`config.mk`:
```
export PLATFORM = asap7
export DESIGN_NAME = t5_lsu
export DESIGN_NICKNAME = d
export VERILOG_FILES = /design/src/rtl/t5_lsu.sv
export SDC_FILE = /design/constraint.sdc
export NUM_CORES = 1
export LEC_CHECK = 0
export ABC_CLOCK_PERIOD_IN_PS = 370
export BUFFER_PORTS_ARGS = -buffer_cell BUFx2_ASAP7_75t_R
export CORE_MARGIN = 1
export CORE_UTILIZATION = 40
export CORNER = TC
export DETAILED_ROUTE_END_ITERATION = 8
export PLACE_DENSITY = 0.66
export SETUP_SLACK_MARGIN = 50.0
export SYNTH_ARGS = -nofsm -noshare
export SYNTH_HDL_FRONTEND = slang
export SYNTH_SLANG_ARGS = --single-unit
```
`constraint.sdc`:
```
# times in ps, capacitances in fF
create_clock -name sys_clk -period 370 [get_ports sys_clk]
set_clock_uncertainty 15 [all_clocks]
set_input_delay 37 -clock sys_clk [delete_from_list [all_inputs] [get_ports sys_clk]]
set_output_delay 37 -clock sys_clk [all_outputs]
set_load 1 [all_outputs]
```
`src/rtl/t5_lsu.sv`:
```
// t5_lsu: single-outstanding load/store unit between a core request port and a
// Wishbone-style data bus, with lane steering, load extension and a bus timeout.
module t5_lsu #(
    parameter int XLEN = 32,
    parameter int TMO  = 255
) (
    input  logic            sys_clk,
    input  logic            sys_rst,
    input  logic            sys_ena,
    input  logic            lsu_req,
    input  logic            lsu_wre,
    input  logic [1:0]      lsu_siz,
    input  logic            lsu_uns,
    input  logic [XLEN-1:0] lsu_adr,
    input  logic [XLEN-1:0] lsu_dat,
    output logic            lsu_busy,
    output logic            lsu_done,
    output logic            lsu_err,
    output logic [XLEN-1:0] lsu_rdat,
    output logic [XLEN-3:0] dwb_adr,
    output logic [XLEN-1:0] dwb_dto,
    output logic [3:0]      dwb_sel,
    output logic            dwb_stb,
    output logic            dwb_wre,
    input  logic            dwb_ack,
    input  logic [XLEN-1:0] dwb_dti
);

    // The counter only has to reach TMO-1: the edge that would make it TMO is the timeout edge.
    localparam int CW = (TMO > 1) ? $clog2(TMO) : 1;
    localparam logic [CW-1:0] CNT_LAST = CW'((TMO > 0) ? TMO - 1 : 0);

    typedef enum logic {
        S_IDLE = 1'b0,
        S_BUS  = 1'b1
    } state_e;

    state_e          state_q, state_d;
    logic [CW-1:0]   cnt_q, cnt_d;
    logic [XLEN-3:0] adr_q, adr_d;
    logic [XLEN-1:0] dto_q, dto_d;
    logic [XLEN-1:0] rdat_q, rdat_d;
    logic [3:0]      sel_q, sel_d;
    logic            wre_q, wre_d;
    logic            uns_q, uns_d;
    logic            done_q, done_d;
    logic            err_q, err_d;
    logic [1:0]      siz_q, siz_d;
    logic [1:0]      lo_q, lo_d;

    logic            aligned;
    logic [3:0]      sel_new;
    logic [XLEN-1:0] dto_new;
    logic [XLEN-1:0] lane;
    logic [XLEN-1:0] ld_val;

    always_comb begin
        aligned = 1'b0;
        sel_new = 4'h0;
        dto_new = lsu_dat;
        case (lsu_siz)
            2'd0: begin
                aligned = 1'b1;
                sel_new = 4'b0001 << lsu_adr[1:0];
                dto_new = {4{lsu_dat[7:0]}};
            end
            2'd1: begin
                aligned = !lsu_adr[0];
                sel_new = lsu_adr[1] ? 4'hC : 4'h3;
                dto_new = {2{lsu_dat[15:0]}};
            end
            2'd2: begin
                aligned = (lsu_adr[1:0] == 2'b00);
                sel_new = 4'hF;
                dto_new = lsu_dat;
            end
            default: begin
                aligned = 1'b0;
            end
        endcase
    end

    // Right-justify the addressed lane, then extend according to the latched size.
    always_comb begin
        lane = dwb_dti >> {lo_q, 3'b000};
        case (siz_q)
            2'd0:    ld_val = {{(XLEN-8){!uns_q & lane[7]}}, lane[7:0]};
            2'd1:    ld_val = {{(XLEN-16){!uns_q & lane[15]}}, lane[15:0]};
            default: ld_val = lane;
        endcase
    end

    always_comb begin
        state_d = state_q;
        cnt_d   = cnt_q;
        adr_d   = adr_q;
        dto_d   = dto_q;
        rdat_d  = rdat_q;
        sel_d   = sel_q;
        wre_d   = wre_q;
        uns_d   = uns_q;
        siz_d   = siz_q;
        lo_d    = lo_q;
        done_d  = 1'b0;
        err_d   = 1'b0;
        case (state_q)
            S_IDLE: begin
                if (lsu_req && sys_ena) begin
                    if (aligned) begin
                        state_d = S_BUS;
                        cnt_d   = '0;
                        adr_d   = lsu_adr[XLEN-1:2];
                        dto_d   = dto_new;
                        sel_d   = sel_new;
                        wre_d   = lsu_wre;
                        uns_d   = lsu_uns;
                        siz_d   = lsu_siz;
                        lo_d    = lsu_adr[1:0];
                    end else begin
                        done_d = 1'b1;
                        err_d  = 1'b1;
                    end
                end
            end
            S_BUS: begin
                // Ack is checked first so it wins over a coincident timeout.
                if (dwb_ack) begin
                    state_d = S_IDLE;
                    done_d  = 1'b1;
                    if (!wre_q) begin
                        rdat_d = ld_val;
                    end
                end else if (TMO != 0 && cnt_q == CNT_LAST) begin
                    state_d = S_IDLE;
                    done_d  = 1'b1;
                    err_d   = 1'b1;
                end else begin
                    cnt_d = cnt_q + 1'b1;
                end
            end
            default: begin
                state_d = S_IDLE;
            end
        endcase
    end

    always_ff @(posedge sys_clk) begin
        if (sys_rst) begin
            state_q <= S_IDLE;
            cnt_q   <= '0;
            adr_q   <= '0;
            dto_q   <= '0;
            rdat_q  <= '0;
            sel_q   <= '0;
            wre_q   <= 1'b0;
            uns_q   <= 1'b0;
            siz_q   <= '0;
            lo_q    <= '0;
            done_q  <= 1'b0;
            err_q   <= 1'b0;
        end else begin
            state_q <= state_d;
            cnt_q   <= cnt_d;
            adr_q   <= adr_d;
            dto_q   <= dto_d;
            rdat_q  <= rdat_d;
            sel_q   <= sel_d;
            wre_q   <= wre_d;
            uns_q   <= uns_d;
            siz_q   <= siz_d;
            lo_q    <= lo_d;
            done_q  <= done_d;
            err_q   <= err_d;
        end
    end

    assign lsu_busy = (state_q == S_BUS);
    assign dwb_stb  = (state_q == S_BUS);
    assign dwb_wre  = wre_q;
    assign dwb_adr  = adr_q;
    assign dwb_sel  = sel_q;
    assign dwb_dto  = dto_q;
    assign lsu_done = done_q;
    assign lsu_err  = err_q;
    assign lsu_rdat = rdat_q;

endmodule
```
`asap7_excerpts/config.mk`:
```
# From asap7/config.mk (excerpt)
# A value set with ?= is a default, which the design's own settings replace.
export DONT_USE_CELLS          = *x1p*_ASAP7* *xp*_ASAP7*
export DONT_USE_CELLS          += SDF* ICG*
export IO_PLACER_H             ?= M4
export IO_PLACER_V             ?= M5
export MIN_ROUTING_LAYER       ?= M2
export MIN_CLK_ROUTING_LAYER   ?= M4
export MAX_ROUTING_LAYER       ?= M7
```
`asap7_excerpts/tech.lef`:
```
# From asap7/lef/asap7_tech_1x_201209.lef (excerpt)
LAYER M1
  TYPE ROUTING ;
  DIRECTION VERTICAL ;
  PITCH 0.036 ;
  WIDTH 0.018 ;
END M1
LAYER M2
  TYPE ROUTING ;
  DIRECTION HORIZONTAL ;
  WIDTH 0.018 ;
  PITCH 0.045 0.036 ;
END M2
LAYER M3
  TYPE ROUTING ;
  DIRECTION VERTICAL ;
  PITCH 0.036 ;
  WIDTH 0.018 ;
END M3
LAYER M4
  TYPE ROUTING ;
  DIRECTION HORIZONTAL ;
  PITCH 0.048 ;
  WIDTH 0.024 ;
END M4
LAYER M5
  TYPE ROUTING ;
  DIRECTION VERTICAL ;
  PITCH 0.048 ;
  WIDTH 0.024 ;
END M5
LAYER M6
  TYPE ROUTING ;
  DIRECTION HORIZONTAL ;
  PITCH 0.064 ;
  WIDTH 0.032 ;
END M6
LAYER M7
  TYPE ROUTING ;
  DIRECTION VERTICAL ;
  PITCH 0.064 ;
  WIDTH 0.032 ;
  TYPE ROUTING ;
  DIRECTION VERTICAL ;
END M7
# From asap7/lef/asap7sc7p5t_28_R_1x_220121a.lef (excerpt)
SITE asap7sc7p5t
  CLASS CORE ;
  SIZE 0.054 BY 0.270 ;
END asap7sc7p5t
```
`asap7_excerpts/setRC.tcl`:
```
# From asap7/setRC.tcl (excerpt)
# kohm/um and fF/um, for estimates until the routed wires are extracted.
set_layer_rc -layer M2 -resistance 4.62311E-02 -capacitance 1.84542E-01
set_layer_rc -layer M3 -resistance 3.63251E-02 -capacitance 1.53955E-01
set_layer_rc -layer M4 -resistance 2.03083E-02 -capacitance 1.89434E-01
set_layer_rc -layer M5 -resistance 1.93005E-02 -capacitance 1.71593E-01
set_layer_rc -layer M6 -resistance 1.18619E-02 -capacitance 1.76146E-01
set_layer_rc -layer M7 -resistance 1.25311E-02 -capacitance 1.47030E-01
set_wire_rc -signal -resistance 3.23151E-02 -capacitance 1.73323E-01
set_wire_rc -clock -resistance 5.13971E-02 -capacitance 1.44549E-01
```
`asap7_excerpts/cells.lib`:
```
/* Parts of the Liberty data used for synthesis and timing (excerpt, values as in the source).
   Cells: for some kinds of gate, the type with the most total area after synthesis of run 1. Some
   cells of the worst setup path after layout of run 1 are included. Some of that path's arcs have
   their delay table, with only the index points near the path's slews and loads. Units and nominal
   conditions, the same in each file, are given once. Other cells, attributes and tables are
   omitted. */
/* asap7/lib/NLDM/asap7sc7p5t_AO_RVT_TT_nldm_211120.lib.gz */
library (asap7sc7p5t_AO_RVT_TT_nldm_211120) {
  delay_model : table_lookup;
  capacitive_load_unit (1,ff);
  leakage_power_unit : "1pW";
  time_unit : "1ps";
  voltage_unit : "1V";
  nom_temperature : 25;
  nom_voltage : 0.7;
  operating_conditions (PVT_0P7V_25C) {
    process : 1;
    temperature : 25;
    voltage : 0.7;
  }
  lu_table_template (delay_template_7x7_x1) {
    variable_1 : input_net_transition;
    variable_2 : total_output_net_capacitance;
  }
  cell (AO21x1_ASAP7_75t_R) {
    area : 0.08748;
    leakage_power () {
      value : 121.333;
    }
    pin (Y) {
      direction : output;
      function : "(A1 * A2) + (B)";
      max_capacitance : 46.08;
    }
    pin (A1) {
      direction : input;
      capacitance : 0.556025;
    }
    pin (A2) {
      direction : input;
      capacitance : 0.57002;
    }
    pin (B) {
      direction : input;
      capacitance : 0.570737;
    }
  }
  cell (AOI21x1_ASAP7_75t_R) {
    area : 0.11664;
    pin (Y) {
      direction : output;
      function : "(!A1 * !B) + (!A2 * !B)";
      max_capacitance : 23.04;
      timing () {
        related_pin : "A1";
        timing_sense : negative_unate;
        timing_type : combinational;
        cell_rise (delay_template_7x7_x1) {
          index_1 ("20, 40, 80, 160");
          index_2 ("2.88, 5.76, 11.52");
          values ( \
            "22.2574, 33.635, 56.0495", \
            "27.066, 38.7575, 61.2457", \
            "34.1031, 48.176, 71.9546", \
            "44.1674, 61.6613, 90.2957" \
          );
        }
      }
    }
    pin (A1) {
      direction : input;
      capacitance : 1.11252;
    }
    pin (A2) {
      direction : input;
      capacitance : 0.963289;
    }
    pin (B) {
      direction : input;
      capacitance : 1.13437;
    }
  }
}
/* asap7/lib/NLDM/asap7sc7p5t_INVBUF_RVT_TT_nldm_220122.lib.gz */
library (asap7sc7p5t_INVBUF_RVT_TT_nldm_211120) {
  cell (INVx1_ASAP7_75t_R) {
    area : 0.04374;
    leakage_power () {
      value : 51.1588;
    }
    pin (Y) {
      direction : output;
      function : "!A";
      max_capacitance : 46.08;
    }
    pin (A) {
      direction : input;
      capacitance : 0.619928;
    }
  }
}
/* asap7/lib/NLDM/asap7sc7p5t_OA_RVT_TT_nldm_211120.lib.gz */
library (asap7sc7p5t_OA_RVT_TT_nldm_211120) {
  lu_table_template (delay_template_7x7_x1) {
    variable_1 : input_net_transition;
    variable_2 : total_output_net_capacitance;
  }
  cell (OA211x2_ASAP7_75t_R) {
    area : 0.11664;
    leakage_power () {
      value : 158.446;
    }
    pin (Y) {
      direction : output;
      function : "(A1 * B * C) + (A2 * B * C)";
      max_capacitance : 92.16;
    }
    pin (A1) {
      direction : input;
      capacitance : 0.488092;
    }
    pin (A2) {
      direction : input;
      capacitance : 0.516908;
    }
    pin (B) {
      direction : input;
      capacitance : 0.393812;
    }
    pin (C) {
      direction : input;
      capacitance : 0.404454;
    }
  }
  cell (OA21x2_ASAP7_75t_R) {
    area : 0.10206;
    pin (Y) {
      direction : output;
      function : "(A1 * B) + (A2 * B)";
      max_capacitance : 92.16;
      timing () {
        related_pin : "A1";
        timing_sense : positive_unate;
        timing_type : combinational;
        cell_rise (delay_template_7x7_x1) {
          index_1 ("20, 40, 80");
          index_2 ("1.44, 2.88");
          values ( \
            "25.8528, 29.4723", \
            "31.4207, 35.1185", \
            "39.0918, 42.889" \
          );
        }
      }
      timing () {
        related_pin : "A2";
        timing_sense : positive_unate;
        timing_type : combinational;
        cell_rise (delay_template_7x7_x1) {
          index_1 ("5, 10, 20, 40");
          index_2 ("1.44, 2.88");
          values ( \
            "20.4887, 24.1613", \
            "21.9589, 25.6327", \
            "25.0815, 28.7889", \
            "30.4579, 34.2161" \
          );
        }
      }
    }
    pin (A1) {
      direction : input;
      capacitance : 0.554684;
    }
    pin (A2) {
      direction : input;
      capacitance : 0.584891;
    }
    pin (B) {
      direction : input;
      capacitance : 0.572654;
    }
  }
}
/* asap7/lib/NLDM/asap7sc7p5t_SEQ_RVT_TT_nldm_220123.lib */
library (asap7sc7p5t_SEQ_RVT_TT_nldm_220123) {
  lu_table_template (delay_template_7x7) {
    variable_1 : input_net_transition;
    variable_2 : total_output_net_capacitance;
  }
  cell (DFFHQNx1_ASAP7_75t_R) {
    area : 0.2916;
    leakage_power () {
      value : 229.737;
    }
    pin (QN) {
      direction : output;
      function : "IQN";
      max_capacitance : 46.08;
      timing () {
        related_pin : "CLK";
        timing_sense : non_unate;
        timing_type : rising_edge;
        cell_fall (delay_template_7x7) {
          index_1 ("5, 10, 20");
          index_2 ("2.88, 5.76");
          values ( \
            "58.9449, 71.3712", \
            "60.6831, 73.1098", \
            "63.9543, 76.3841" \
          );
        }
      }
    }
    pin (CLK) {
      direction : input;
      capacitance : 0.474736;
    }
    pin (D) {
      direction : input;
      capacitance : 0.558822;
    }
    ff (IQN,IQNN) {
      clocked_on : "CLK";
      next_state : "!D";
    }
  }
}
/* asap7/lib/NLDM/asap7sc7p5t_SIMPLE_RVT_TT_nldm_211120.lib.gz */
library (asap7sc7p5t_SIMPLE_RVT_TT_nldm_211120) {
  lu_table_template (delay_template_7x7_x1) {
    variable_1 : input_net_transition;
    variable_2 : total_output_net_capacitance;
  }
  cell (OR2x2_ASAP7_75t_R) {
    area : 0.08748;
    leakage_power () {
      value : 150.186;
    }
    pin (Y) {
      direction : output;
      function : "(A) + (B)";
      max_capacitance : 92.16;
    }
    pin (A) {
      direction : input;
      capacitance : 0.506717;
    }
    pin (B) {
      direction : input;
      capacitance : 0.520764;
    }
  }
  cell (OR4x1_ASAP7_75t_R) {
    area : 0.10206;
    pin (Y) {
      direction : output;
      function : "(A) + (B) + (C) + (D)";
      max_capacitance : 46.08;
      timing () {
        related_pin : "D";
        timing_sense : positive_unate;
        timing_type : combinational;
        cell_fall (delay_template_7x7_x1) {
          index_1 ("40, 80");
          index_2 ("0.72, 1.44, 2.88");
          values ( \
            "42.9612, 47.0284, 53.5922", \
            "47.8582, 52.0525, 58.8766" \
          );
        }
      }
    }
    pin (A) {
      direction : input;
      capacitance : 0.596175;
    }
    pin (B) {
      direction : input;
      capacitance : 0.551855;
    }
    pin (C) {
      direction : input;
      capacitance : 0.547777;
    }
    pin (D) {
      direction : input;
      capacitance : 0.567232;
    }
  }
  cell (OR5x1_ASAP7_75t_R) {
    area : 0.11664;
    pin (Y) {
      direction : output;
      function : "(A) + (B) + (C) + (D) + (E)";
      max_capacitance : 46.08;
      timing () {
        related_pin : "E";
        timing_sense : positive_unate;
        timing_type : combinational;
        cell_fall (delay_template_7x7_x1) {
          index_1 ("10, 20");
          index_2 ("5.76, 11.52, 23.04");
          values ( \
            "70.1981, 90.7104, 128.885", \
            "72.0801, 92.6114, 130.787" \
          );
        }
      }
    }
    pin (A) {
      direction : input;
      capacitance : 0.516661;
    }
    pin (B) {
      direction : input;
      capacitance : 0.469667;
    }
    pin (C) {
      direction : input;
      capacitance : 0.468006;
    }
    pin (D) {
      direction : input;
      capacitance : 0.468636;
    }
    pin (E) {
      direction : input;
      capacitance : 0.505944;
    }
  }
}
```
; ---- Word-level counts from Yosys, hierarchy flattened
; Cells that the tools add are included.
[totals]
out_inout_bits = 103
regBits = 115
in_bits = 105
word_cells = 58
[op_classes]
bitwise = 4
n_mux = 22
n_addsub = 1
reduce_logical = 9
n_eq_ne = 8
shift = 2
[ops]
columns = op, count
row1 = one-hot mux 32 bit (2 select lines), 2
row2 = 2-to-1 mux 8 bit, 4
row3 = >> shifter 32 x 5 -> 32 bit, 1
row4 = one-hot mux 8 bit (2 select lines), 1
row5 = one-hot mux 4 bit (3 select lines), 1
row6 = 2-to-1 mux 1 bit, 9
row7 = "adder 8 x 1 -> 8 bit, second input constant", 1
row8 = "== test 8 bit, second input constant", 1
row9 = "inequality test 2 bit, second input constant", 4
row10 = zero test 2 bit, 3
row11 = one-hot mux 1 bit (2 select lines), 3
row12 = AND reduction 3 bit, 2
row13 = "== test 2 x 1 -> 1 bit, second input constant", 2
row14 = 2-to-1 mux 4 bit, 1
row15 = AND reduction 4 bit, 1
row16 = "<< shifter 1 x 2 -> 4 bit, first input constant", 1
row17 = one-hot mux 1 bit (3 select lines), 1
row18 = AND 1 bit, 2
row19 = "== test 2 bit, second input constant", 1
row20 = zero test 1 bit, 2
row21 = inverter 1 bit, 2
row22 = logical AND 1 bit, 1

; ---- Longest topological paths before layout
; Gate-level depths: netlist of run 1.
[depth]
ltp_word = 5
depth_mapped = 8

; ---- Worst setup path after synthesis of run 1
; No wires, ideal clock.
[synth_timing]
kind = reg2reg
startpoint = reg lo_q[0]
endpoint = reg rdat_q[21] (netlist: lsu_rdat[21])
synth_period_minus_slack_ps = 291.0
t_arrival_ps = 258.0
t_required_ps = 337.0
path_stages_with_launch = 7
setup_ps = 18.0
slack_ps = 79.0
cell_sequence = DFFHQNx1 > INVx2 > AO21x1 > AO221x1 > AND5x1 > BUFx2 > OA21x2
[synth_via]
elab_chain_cells = 3
word_cells_on_any_way = 4
classes_between = shift (1) / mux (1) / bitwise (2)
[synth_lines]
columns = item, line_no
row1 = from (decl), 49  ; logic [1:0] lo_q, lo_d;
row2 = from (signal assigned), 171  ; lo_q <= lo_d;
row3 = >> shifter 32 x 5 -> 32 bit (*), 85  ; lane = dwb_dti >> {lo_q, 3'b000};
row4 = AND 1 bit (on tied branches), "88, 87"
row5 = one-hot mux 32 bit (2 select lines) (*), 86  ; case (siz_q)
row6 = to (signal assigned), 166  ; rdat_q <= rdat_d;
row7 = to (decl), 42  ; logic [XLEN-1:0] rdat_q, rdat_d;
; Mark *: on every way between the ends. The rest lies on a longest branch, timed or not.
; A chain may end at the register's enable or synchronous reset.

; ---- Worst setup path after layout of run 1
[layout_timing]
startpoint = reg cnt_q[3]
endpoint = reg cnt_q[2]
[layout_via]
elab_chain_cells = 3
[layout_lines]
columns = item, line_no
row1 = from (decl), 39  ; logic [CW-1:0] cnt_q, cnt_d;
row2 = from (signal assigned), 163  ; cnt_q <= cnt_d;
row3 = == test 8 bit, 133  ; end else if (TMO != 0 && cnt_q == CNT_LAST) begin
row4 = inequality test 2 bit (no source line), --
row5 = AND reduction 4 bit (no source line), --
; Every way passes these cells.

; ---- Cells and area after synthesis of run 1, for the excerpt's cell types
[synth_cell_usage]
columns = lib_cell, count, area_um2
row1 = DFFHQNx1, 115, 33.534
row2 = OA211x2, 97, 11.314
row3 = INVx1, 125, 5.468
row4 = OR2x2, 61, 5.336
row5 = AO21x1, 57, 4.986
row6 = OA21x2, 44, 4.491
row7 = AOI21x1, 4, 0.467
row8 = OR4x1, 3, 0.306
row9 = OR5x1, 2, 0.233
row10 = other types (18), 183, 17.409
row11 = total, 691, 83.543

; ---- Slew, load and delay along the final worst setup path of run 1
; Extracted parasitics: loads include the wires, and delays are computed at the effective capacitance, not at the whole load.
[layout_path_start]
kind = reg2reg
launch_clock_arrival_ps = 81.3
[layout_arcs]
columns = lib_cell, pins, edge_in_out, wire_delay_in_ps, in_slew_ps, fanout, load_cap_fF, arc_delay_ps
row1 = DFFHQNx1, CLK to QN, rise to fall, 0.0, 14.7, 5, 3.55, 64.9
row2 = OR4x1, D to Y, fall to fall, 0.4, 40.4, 1, 0.63, 42.5
row3 = OR5x1, E to Y, fall to fall, 0.1, 13.3, 8, 6.52, 73.3
row4 = AOI21x1, A1 to Y, fall to rise, 0.5, 57.6, 7, 5.21, 40.0
row5 = OA21x2, A1 to Y, rise to rise, 1.0, 57.7, 1, 0.70, 32.9
row6 = OA21x2, A2 to Y, rise to rise, 0.1, 10.3, 1, 0.60, 19.9
[layout_capture]
t_arrival_ps = 356.8
t_required_ps = 422.6
slack_ps = 65.8

==> impl_results.md, run 1 <==
- Status: completed
- First-pass GRT wire length: roughly 3300 um
- Post-synthesis register bit count: 115
- Maximum clock rate: between 3 and 4 GHz
- Leakage: 113 nW
- WS Path Type: flip-flop to flip-flop
- Worst setup SP type: flip-flop
- M3 GRT Util: 18.3%
- Ys async rst share: 0%
- # diodes: 0
- IO Pins: roughly 210
- Final Cell Area: 115 sq um
- # fillers: 1062
- # clock sinks: 115
- Synth area leader: DFFHQNx1
- Post-detailed-route count of antenna-violating nets: 0
- Htree depth: 4
- Worst skew pair latency: 85 ps
- WP buf/inv: 0
- Synthesized area: 83.5 sq um
- # DRC: 0
- RSZ-0062 raised after global routing: no
- Initial DRC Count: 185
- CP Cell Sequence: OR4x1 > OR5x1 > AOI21x1 > OA21x2 > OA21x2
- Die X: 16.5 um
- Vias: 7125
- Port bufs: 207
- Core ar.: 206 sq um
- Syn Nets: just under 800
- Dpl cell area: just under 100 sq um
- Global routing usage on M4: 3.09%
- Gr busiest metal: M2
- CTS Root Cell: BUFx4
- Pwr Total: roughly 1.1 mW
- Final RePlAce weighted congestion: 0.558
- Largest net degree at the start of global routing: roughly 50
- Post-Syn Instances: 691
- Final std cells w/o fill: 1121
- Top cell by count, worst path: OA21x2
- Wire per inst: 1.90 um
- Nature of the critical path endpoint: flip-flop
- WHS: 3.15 ps
- Register area share after synthesis: about 40%
- Worst slew pin tran: ~160 ps
- Post-synth top cells: 125 x INVx1, 115 x DFFHQNx1, 97 x OA211x2, 61 x OR2x2, 57 x AO21x1
- DP HPWL: 1510 um
- Final hold violations: 0
- Total global-route track usage: 9.49%
- Hold crit path type: input port to flip-flop
- Synth warn: 1
- Row count: 53
- Min cycle time layout: 304 ps
- Delay-heaviest family, CP: simple AND/OR/NAND/NOR gates
- Register area: 33.5 sq um
- CTS clk-pin slew, worst paths: 16 ps
- Crit path largest cell delay: 73 ps
- Die height: 16.5 um
- Syn-to-layout area delta: 37.4%
- Setup TNS: 0 ps
- Critical Path AT: 357 ps
- CTS tree: built
- Slew Limit Fails: 0
- Dpl ws: slightly below 50 ps
- Placed cell count: 970
- Multi-input gate area: 40.7 sq um
- Die area: 271 sq um
- Syn Area/Cell: 0.121 sq um
- Worst path slowest cell: OR5x1
- DR pass1 iterations: 3
- Initial core utilization: around two fifths
- Netlist cell types: 27
- Most instantiated library cell after synthesis: INVx1
- Share of Yosys cell area claimed by the top area cell type: 40.1%
- M2 usage: approximately a fifth
- Synth Flop Type: DFFHQNx1
- Critical path peak fanout: 8
- CP Data Required Time: ~420 ps
- Total CTS buffers: 17
- Final Cycle Share: 82.2%
- Clock Path Buffers: 2
- Final WS setup: 65.8 ps
- DR vias/cell: 6.36
- Setup violations, final: 0
- Final Util: ~56%
- Worst relative slew slack: 51.2%
- Total Wirelength: 2130 um
- Dominant cells by area after synthesis: DFFHQNx1 40%, OA211x2 14%, INVx1 6.5%
- GRT overflow: 0
- Pwr Density: roughly 9500 mW/mm^2
- Worst VDD drop: 0.00322 V
- Share of cells above drive strength 1: 61.1%
- NumNets Final: 1107
- Max-cap violation count: 0
- Vias in the first global route: 6826
[what timing repair did]
action                                  4_1_cts  5_1_grt
resized for setup                             0        1
hold buffers                                107       12
setup buffers                                 0        0
endpoints found under the setup margin        0       16
hold endpoints to repair                     71       12
[per-layer routing]
layer	wire length, um	vias up	share of wire [%]
M7	0	-	0
M6	0	0	0
M5	167	0	7.8
M4	181	166	8.5
M3	983	414	46
M2	802	3600	38
M1	-	2945	-
[sequential cells by signal, indices dropped and copies added (netlist names)]
signal,flops
dwb_wre,1
uns_q,1
dwb_dto,32
lo_q,2
dwb_adr,30
dwb_sel,4
siz_q,2
dwb_stb,1
cnt_q,8
lsu_rdat,32
lsu_done,1
lsu_err,1
[layout make-up]
cell class,instances,share of cell area [%]
Clock buffer,25,4.87
Inverter,127,4.88
Multi-Input combinational cell,400,35.4
Timing Repair Buffer,341,22.0
Sequential cell,115,29.2
Tap cell,106,2.69
Clock inverter,7,0.889
[power breakdown]
part / switching (mW) / internal (mW)
combinational: 0.0767 / 0.101
clock: 0.179 / 0.329
sequential: 0.00563 / 0.393
[worst reg2reg max path: cells and delay by family (launching register included)]
| kind | cells | stage delay [ps] |
|---|---|---|
| simple gates | 2 | 116 |
| compound gates | 3 | 94 |
| flops | 1 | 65 |
[logic make-up (layout without fill, tap and decap cells)]
logic type             after synthesis  count (layout)  synth area share [%]
flip-flops                         115             115                  40.1
buffers and inverters              176             500                  11.4
AO/OA/AOI/OAI                      236             236                  30.9
AND/OR/NAND/NOR                    163             163                  17.4
XOR/XNOR                             1               1                 0.192
[worst paths after layout]
path / startpoint / endpoint / slack [ps] / cells after the start
worst max-delay path: cnt_q[3] / cnt_q[2] / 66 / 5
worst min-delay path: lsu_dat[21] / dwb_dto[21] / 3 / 4
worst max register to register: cnt_q[3] / cnt_q[2] / 66 / 5
worst min register to register: cnt_q[7] / cnt_q[7] / 54 / 2
[cells in the final DEF, fill, tap and decap left out, types with 7 or more instances in the layout]
master	count
BUFx2	326
INVx1	124
DFFHQNx1	115
OA211x2	97
OR2x2	61
AO21x1	57
OA21x2	44
AND2x2	40
AO22x1	16
BUFx10	16
NAND2x1	15
OR3x1	14
NOR2x1	13
BUFx3	12
AND3x1	10
AO221x1	9
OAI21x1	7
Power figures use the tool's default switching activity.
==> run 2: changes to the inputs <==
Settings changed: ABC_AREA from default to 1, ABC_CLOCK_PERIOD_IN_PS 370 to 290, PLACE_DENSITY 0.66 to 0.65.
Clock period 370 ps to 290 ps, I/O delays scaled along.
==> run 2 against run 1 <==
  * Final cell count grew 21%
  * Critical path depth grew 2
  * Combinational power grew 61%
  * Routed wire length grew 20%
  * Cell area grew 19%
  * Critical path type unchanged
==> impl_results.md, run 2 <==
- CP Data Required Time: 345 ps
- RSZ-0062 raised after global routing: yes
- # fillers: 1091
- WS Path Type: flip-flop to flip-flop
- Register area share after synthesis: between 30% and 40%
- Post-Syn Instances: 751
- Total global-route track usage: 10.3%
- Synthesized area: between 80 and 90 sq um
- Commonest non-fill, non-tap cells in the layout: 458 x BUFx2, 130 x OA21x2, 129 x INVx1
- Vias in the first global route: between 7000 and 8000
- Commonest non-fill, non-tap cell in the layout: BUFx2
- Pwr Density: 9940 mW/mm^2
- Initial core utilization: 40.9%
- CTS tree: built
- Slew Limit Fails: 0
- Die height: 16.9 um
- Setup violations, final: 0
- Die X: 16.9 um
- Min cycle time layout: 257 ps
- Max-cap violation count: 0
- Seq pwr share: 37.5%
- Core ar.: 217 sq um
- Critical path peak fanout: 5
- IO Pins: 208
- CTS clk-pin slew, worst paths: between 15 and 20 ps
- DR vias/cell: 6.13
- Syn-to-layout area delta: 53.7%
- GRT overflow: 0
- Int Power: 0.986 mW
- Nature of the critical path endpoint: flip-flop
- Worst relative slew slack: a little under three fifths
- # diodes: 0
- Syn Area/Cell: 0.118 sq um
- Worst VDD drop: 0.00521 V
- Post-synth top cells: 133 x INVx1, 130 x OA21x2, 115 x DFFHQNx1, 86 x AOI21x1, 84 x AO21x1
- Port bufs: 207
- CP Launch Point: dwb_stb
- Reg2reg start: dwb_stb
- CTS Root Cell: BUFx4
- First-pass GRT wire length: approximately 3800 um
- Hold crit path type: input port to flip-flop
- Leakage: approximately 140 nW
- Post-synthesis register bit count: 115
- Worst slew pin tran: 143 ps
- Syn Nets: 856
- R2R cell count: 7
- Flop2flop setup slack: 33 ps
- Hold path depth: 6
- Clock power share: 41.4%
- R2r endpoint: dwb_adr[1]
- DP HPWL: 1590 um
- Hold endpoint: dwb_dto[25]
- WHS: 2.64 ps
- Combinational power share: 21.1%
- Final Cycle Share: 88.8%
- Min-delay src: lsu_dat[25]
- Largest net degree at the start of global routing: 58
- Synth Flop Type: DFFHQNx1
- Total Wirelength: around 2600 um
- Share of Yosys cell area claimed by the top area cell type: roughly 38%
- Initial DRC Count: 114
- Worst setup SP type: flip-flop
- NumNets Final: 1345
- Final RePlAce weighted congestion: around 0.57
- Synth warn: 1
- DR pass1 iterations: 4
- Status: completed
- Maximum clock rate: 3.88 GHz
- Row count: 54
- Critical Path AT: about 310 ps
- Final hold violations: 0
- Switching Fraction: 27.1%
- Most instantiated library cell after synthesis: INVx1
- Clock Path Buffers: 2
- Vias: 8338
- Htree depth: 4
- Sw Pwr: 0.366 mW
- Wire per inst: roughly 1.9 um
- Post-detailed-route count of antenna-violating nets: 0
- Worst skew pair latency: 83 ps
- # DRC: 0
- Dominant cells by area after synthesis: DFFHQNx1 38%, OA21x2 15%, AOI21x1 11%
- Ys async rst share: 0%
- Netlist cell types: 24
- Synth area leader: DFFHQNx1
- Setup TNS: 0 ps
- # clock sinks: 115
- Share of cells above drive strength 1: 57.5%
- Total CTS buffers: 17
- Die area: approximately 280 sq um
-- run 2: power groups by stage --
stage / sequential (mW) / combinational [mW] / clock [mW]
detailed placement: 0.522 / 0.199 / 0
global route: 0.507 / 0.298 / 0.580
floorplan: 0.520 / 0.139 / 0
CTS: 0.507 / 0.263 / 0.565
global placement: 0.522 / 0.199 / 0
finish: 0.507 / 0.286 / 0.560
-- run 2: layout make-up --
type	instances	area, sq um	area share, %
Clock buffer	21	4.33	3.18
Clock inverter	11	1.28	0.943
Inverter	135	6.04	4.44
Multi-Input combinational cell	451	46.0	33.8
Sequential cell	115	33.5	24.7
Tap cell	108	3.15	2.32
Timing Repair Buffer	520	41.7	30.6
-- run 2: critical path: stages (launching register included) --
cell and delay, ps:
DFFHQNx1 64, AND3x4 38, INVx3 9, NOR2x2 24, BUFx6f 27, BUFx16f 20, OA21x2 21, OA21x2 23
-- run 2: repair_timing --
| item | CTS | global route |
|---|---|---|
| pin swaps | 7 | 39 |
| gates resized for setup | 17 | 38 |
| endpoints found under the setup margin | 108 | 109 |
| hold buffers | 219 | 34 |
| cloned | 1 | 7 |
| endpoints found under the hold margin | 110 | 37 |
| setup buffers | 20 | 9 |
-- run 2: kinds of logic after synthesis --
family	count (synthesis)	synth area share, %
simple gates	128	13.1
buf+inv	185	11.3
flops	115	37.9
compound gates	323	37.7
-- run 2: worst max-delay path by stage --
stage                        end
floorplan               cnt_q[0]
global placement        cnt_q[5]
detailed placement      cnt_q[6]
CTS                 lsu_rdat[22]
global route          dwb_adr[1]
finish                dwb_adr[1]
-- run 2: layer usage --
layer / vias up / GRT usage (%) / wire length, um
M1: 3406 / - / -
M2: 4311 / 21.3 / 904
M3: 518 / 21.1 / 1260
M4: 101 / 5.11 / 300
M5: 2 / 2.40 / 80
M6: 0 / 0 / 0
M7: - / 0 / 0
-- run 2: per-stage QoR --
stage / power, mW / cell area, sq um / std cells / setup slack (ps) / util (%)
floorplan: 0.659 / 88.6 / 751 / 29.2 / -
global placement: 0.721 / 105 / 1039 / 21.7 / 48.7
detailed placement: 0.721 / 105 / 1039 / 19.7 / 48.7
CTS: 1.33 / 130 / 1311 / 41.0 / 59.9
global route: 1.38 / 136 / 1361 / 27.9 / 62.8
finish: 1.35 / 136 / 1361 / 32.5 / 62.8
==> run 3: changes to the inputs <==
Settings changed: CORE_UTILIZATION 40 to 31, PLACE_DENSITY 0.65 to default.
==> run 3 against run 2 <==
  * Via count rose by 1.8%
  * Sequential power barely moved
  * Clock-buffer cell count fell by 1
  * Final cell count rose by 1.9%
  * First-iteration DRC count fell by 11%
  * Cell area rose by 1.2%
  * Utilization fell by 14 points
  * Sequential share of layout area fell by 0.30 points
  * Routed wire length rose by 2.0%
  * Combinational power barely moved
  * Worst setup slack got worse by 2.8 ps
  * Largest cell class unchanged
==> impl_results.md, run 3 (synthesis gave the netlist of run 2 again) <==
- Maximum clock rate: between 3 and 4 GHz
- Worst skew pair latency: between 80 and 90 ps
- Share of cells above drive strength 1: between 50% and 60%
- Worst slew pin tran: 104 ps
- Htree depth: 4
- Total CTS buffers: 17
- Die height: ~19 um
- # clock sinks: 115
- Pwr Density: 10100 mW/mm^2
- Worst VDD drop: 0.00445 V
- IO Pins: 208
- Wire length on M3: about 1200 um
- Sw Pwr: 0.382 mW
- Post-detailed-route count of antenna-violating nets: 0
- Worst relative slew slack: between 60% and 70%
- Commonest non-fill, non-tap cells in the layout: 463 x BUFx2, 130 x INVx1, 130 x OA21x2
- First-pass GRT wire length: 3960 um
- DR pass1 iterations: 4
- Seq pwr share: 36.5%
- Min cycle time layout: 260 ps
- Core ar.: 282 sq um
- Clock power share: approximately 43%
- Highest Signal Layer: M5
- Max-cap violation count: 0
- Largest net degree at the start of global routing: slightly below 60
- CTS Root Cell: BUFx4
- Slew Limit Fails: 0
- Worst setup SP type: flip-flop
- Hold path depth: 6
- Final hold violations: 0
- CTS clk-pin slew, worst paths: 15 ps
- Critical path peak fanout: 8
- Critical Path AT: between 300 and 400 ps
- NumNets Final: 1355
- Final std cells w/o fill: 1387
- Nature of the critical path endpoint: flip-flop
- Commonest non-fill, non-tap cell in the layout: BUFx2
- Row count: 62
- Leakage: 142 nW
- Placed cell count: around 1100
- CP Data Required Time: approximately 340 ps
- Switching Fraction: 27.5%
- Setup violations, final: 0
- # DRC: 0
- Vias in the first global route: between 8000 and 9000
- M2 WL: around 1000 um
- Total Wirelength: 2600 um
- R2R cell count: 8
- CP Cell Sequence: BUFx3 > INVx3 > BUFx3 > AND3x4 > INVx6 > BUFx4 > AO21x1 > AOI21x1
- Worst path slowest cell: DFFHQNx1
- Vias: 8492
- Die area: 357 sq um
- Status: completed
- Die X: 18.9 um
- # diodes: 0
- Final Util: 48.8%
- Total global-route track usage: about 8.5%
- CTS tree: built
- Hold crit path type: input port to flip-flop
- RSZ-0062 raised after global routing: yes
- Clock Path Buffers: 2
- Top cell by count, worst path: BUFx3
- Wire length on M4: 303 um
- Final Cycle Share: 89.8%
- Crit path largest cell delay: 57 ps
- Port bufs: 207
- Wire per inst: 1.88 um
- Int Power: 1.00 mW
- WS Path Type: flip-flop to flip-flop
- Pwr Total: 1.39 mW
- Combinational power share: 20.5%
- Syn-to-layout area delta: 55.5%
- GRT overflow: 0
- Setup TNS: 0 ps
- Initial core utilization: 31.4%
- Final RePlAce weighted congestion: ~0.56
- DP HPWL: between 1500 and 2000 um
- DR vias/cell: 6.12
- Initial DRC Count: 102
run 3: cell count changes in the layout (fill, tap and decap cells not counted), moves of 3 or more:
cell     change
INVx2        -3
BUFx12f      +3
NAND2x2      -4
BUFx6f       -4
BUFx3        +6
NAND2x1      +4
INVx6        +3
BUFx2        +5
run 3: critical path, delay by kind of cell, from the launching register on:
| kind | cells | cell delay (ps) |
|---|---|---|
| buf+inv | 5 | 103 |
| compound gates | 2 | 40 |
| flops | 1 | 57 |
| simple gates | 1 | 29 |
run 3: metal layers:
metal,vias up,GRT usage (%)
M7,-,0
M5,0,2.15
M1,3426,-
M4,100,3.81
M2,4398,19.1
M3,568,16.7
M6,0,0
run 3: what timing repair did:
item | in CTS | in global routing
hold buffers | 224 | 35
gates cloned | 2 | 5
setup buffers | 22 | 7
setup endpoints to repair | 81 | 99
endpoints found under the hold margin | 111 | 36
pin swaps | 23 | 26
resized for setup | 23 | 34
run 3: final timing paths:
check               from           end  slack [ps]
max reg2reg      dwb_stb  lsu_rdat[14]          30
min          dwb_dti[30]  lsu_rdat[14]           3
max              dwb_stb  lsu_rdat[14]          30
min reg2reg   dwb_sel[0]    dwb_sel[0]          38
run 3: layout make-up:
cell class,instances,area [sq um]
inverters,135,6.09
flip-flops and latches,115,33.5
repair buffers,530,42.4
well taps,124,3.62
fillers,1358,144
clock buffers,20,4.45
clock inverters,12,1.94
multi-input cells,451,45.7
run 3: power by group through the flow:
stage	Clock (mW)	Sequential, mW	Combinational (mW)
after detailed placement	0	0.522	0.200
after CTS	0.603	0.507	0.265
final	0.596	0.507	0.284
after global routing	0.618	0.506	0.297
after global placement	0	0.522	0.200
after floorplan	0	0.520	0.139
run 3: through the flow:
step / hold slack, ps / setup WS [ps] / area (sq um)
CTS: -14.9 / 33.9 / 132
detailed placement: 38.4 / 20.6 / 106
global route: 0.00280 / 21.8 / 138
floorplan: 22.2 / 29.2 / 88.6
global placement: 37.8 / 23.9 / 106
finish: 2.51 / 29.7 / 138
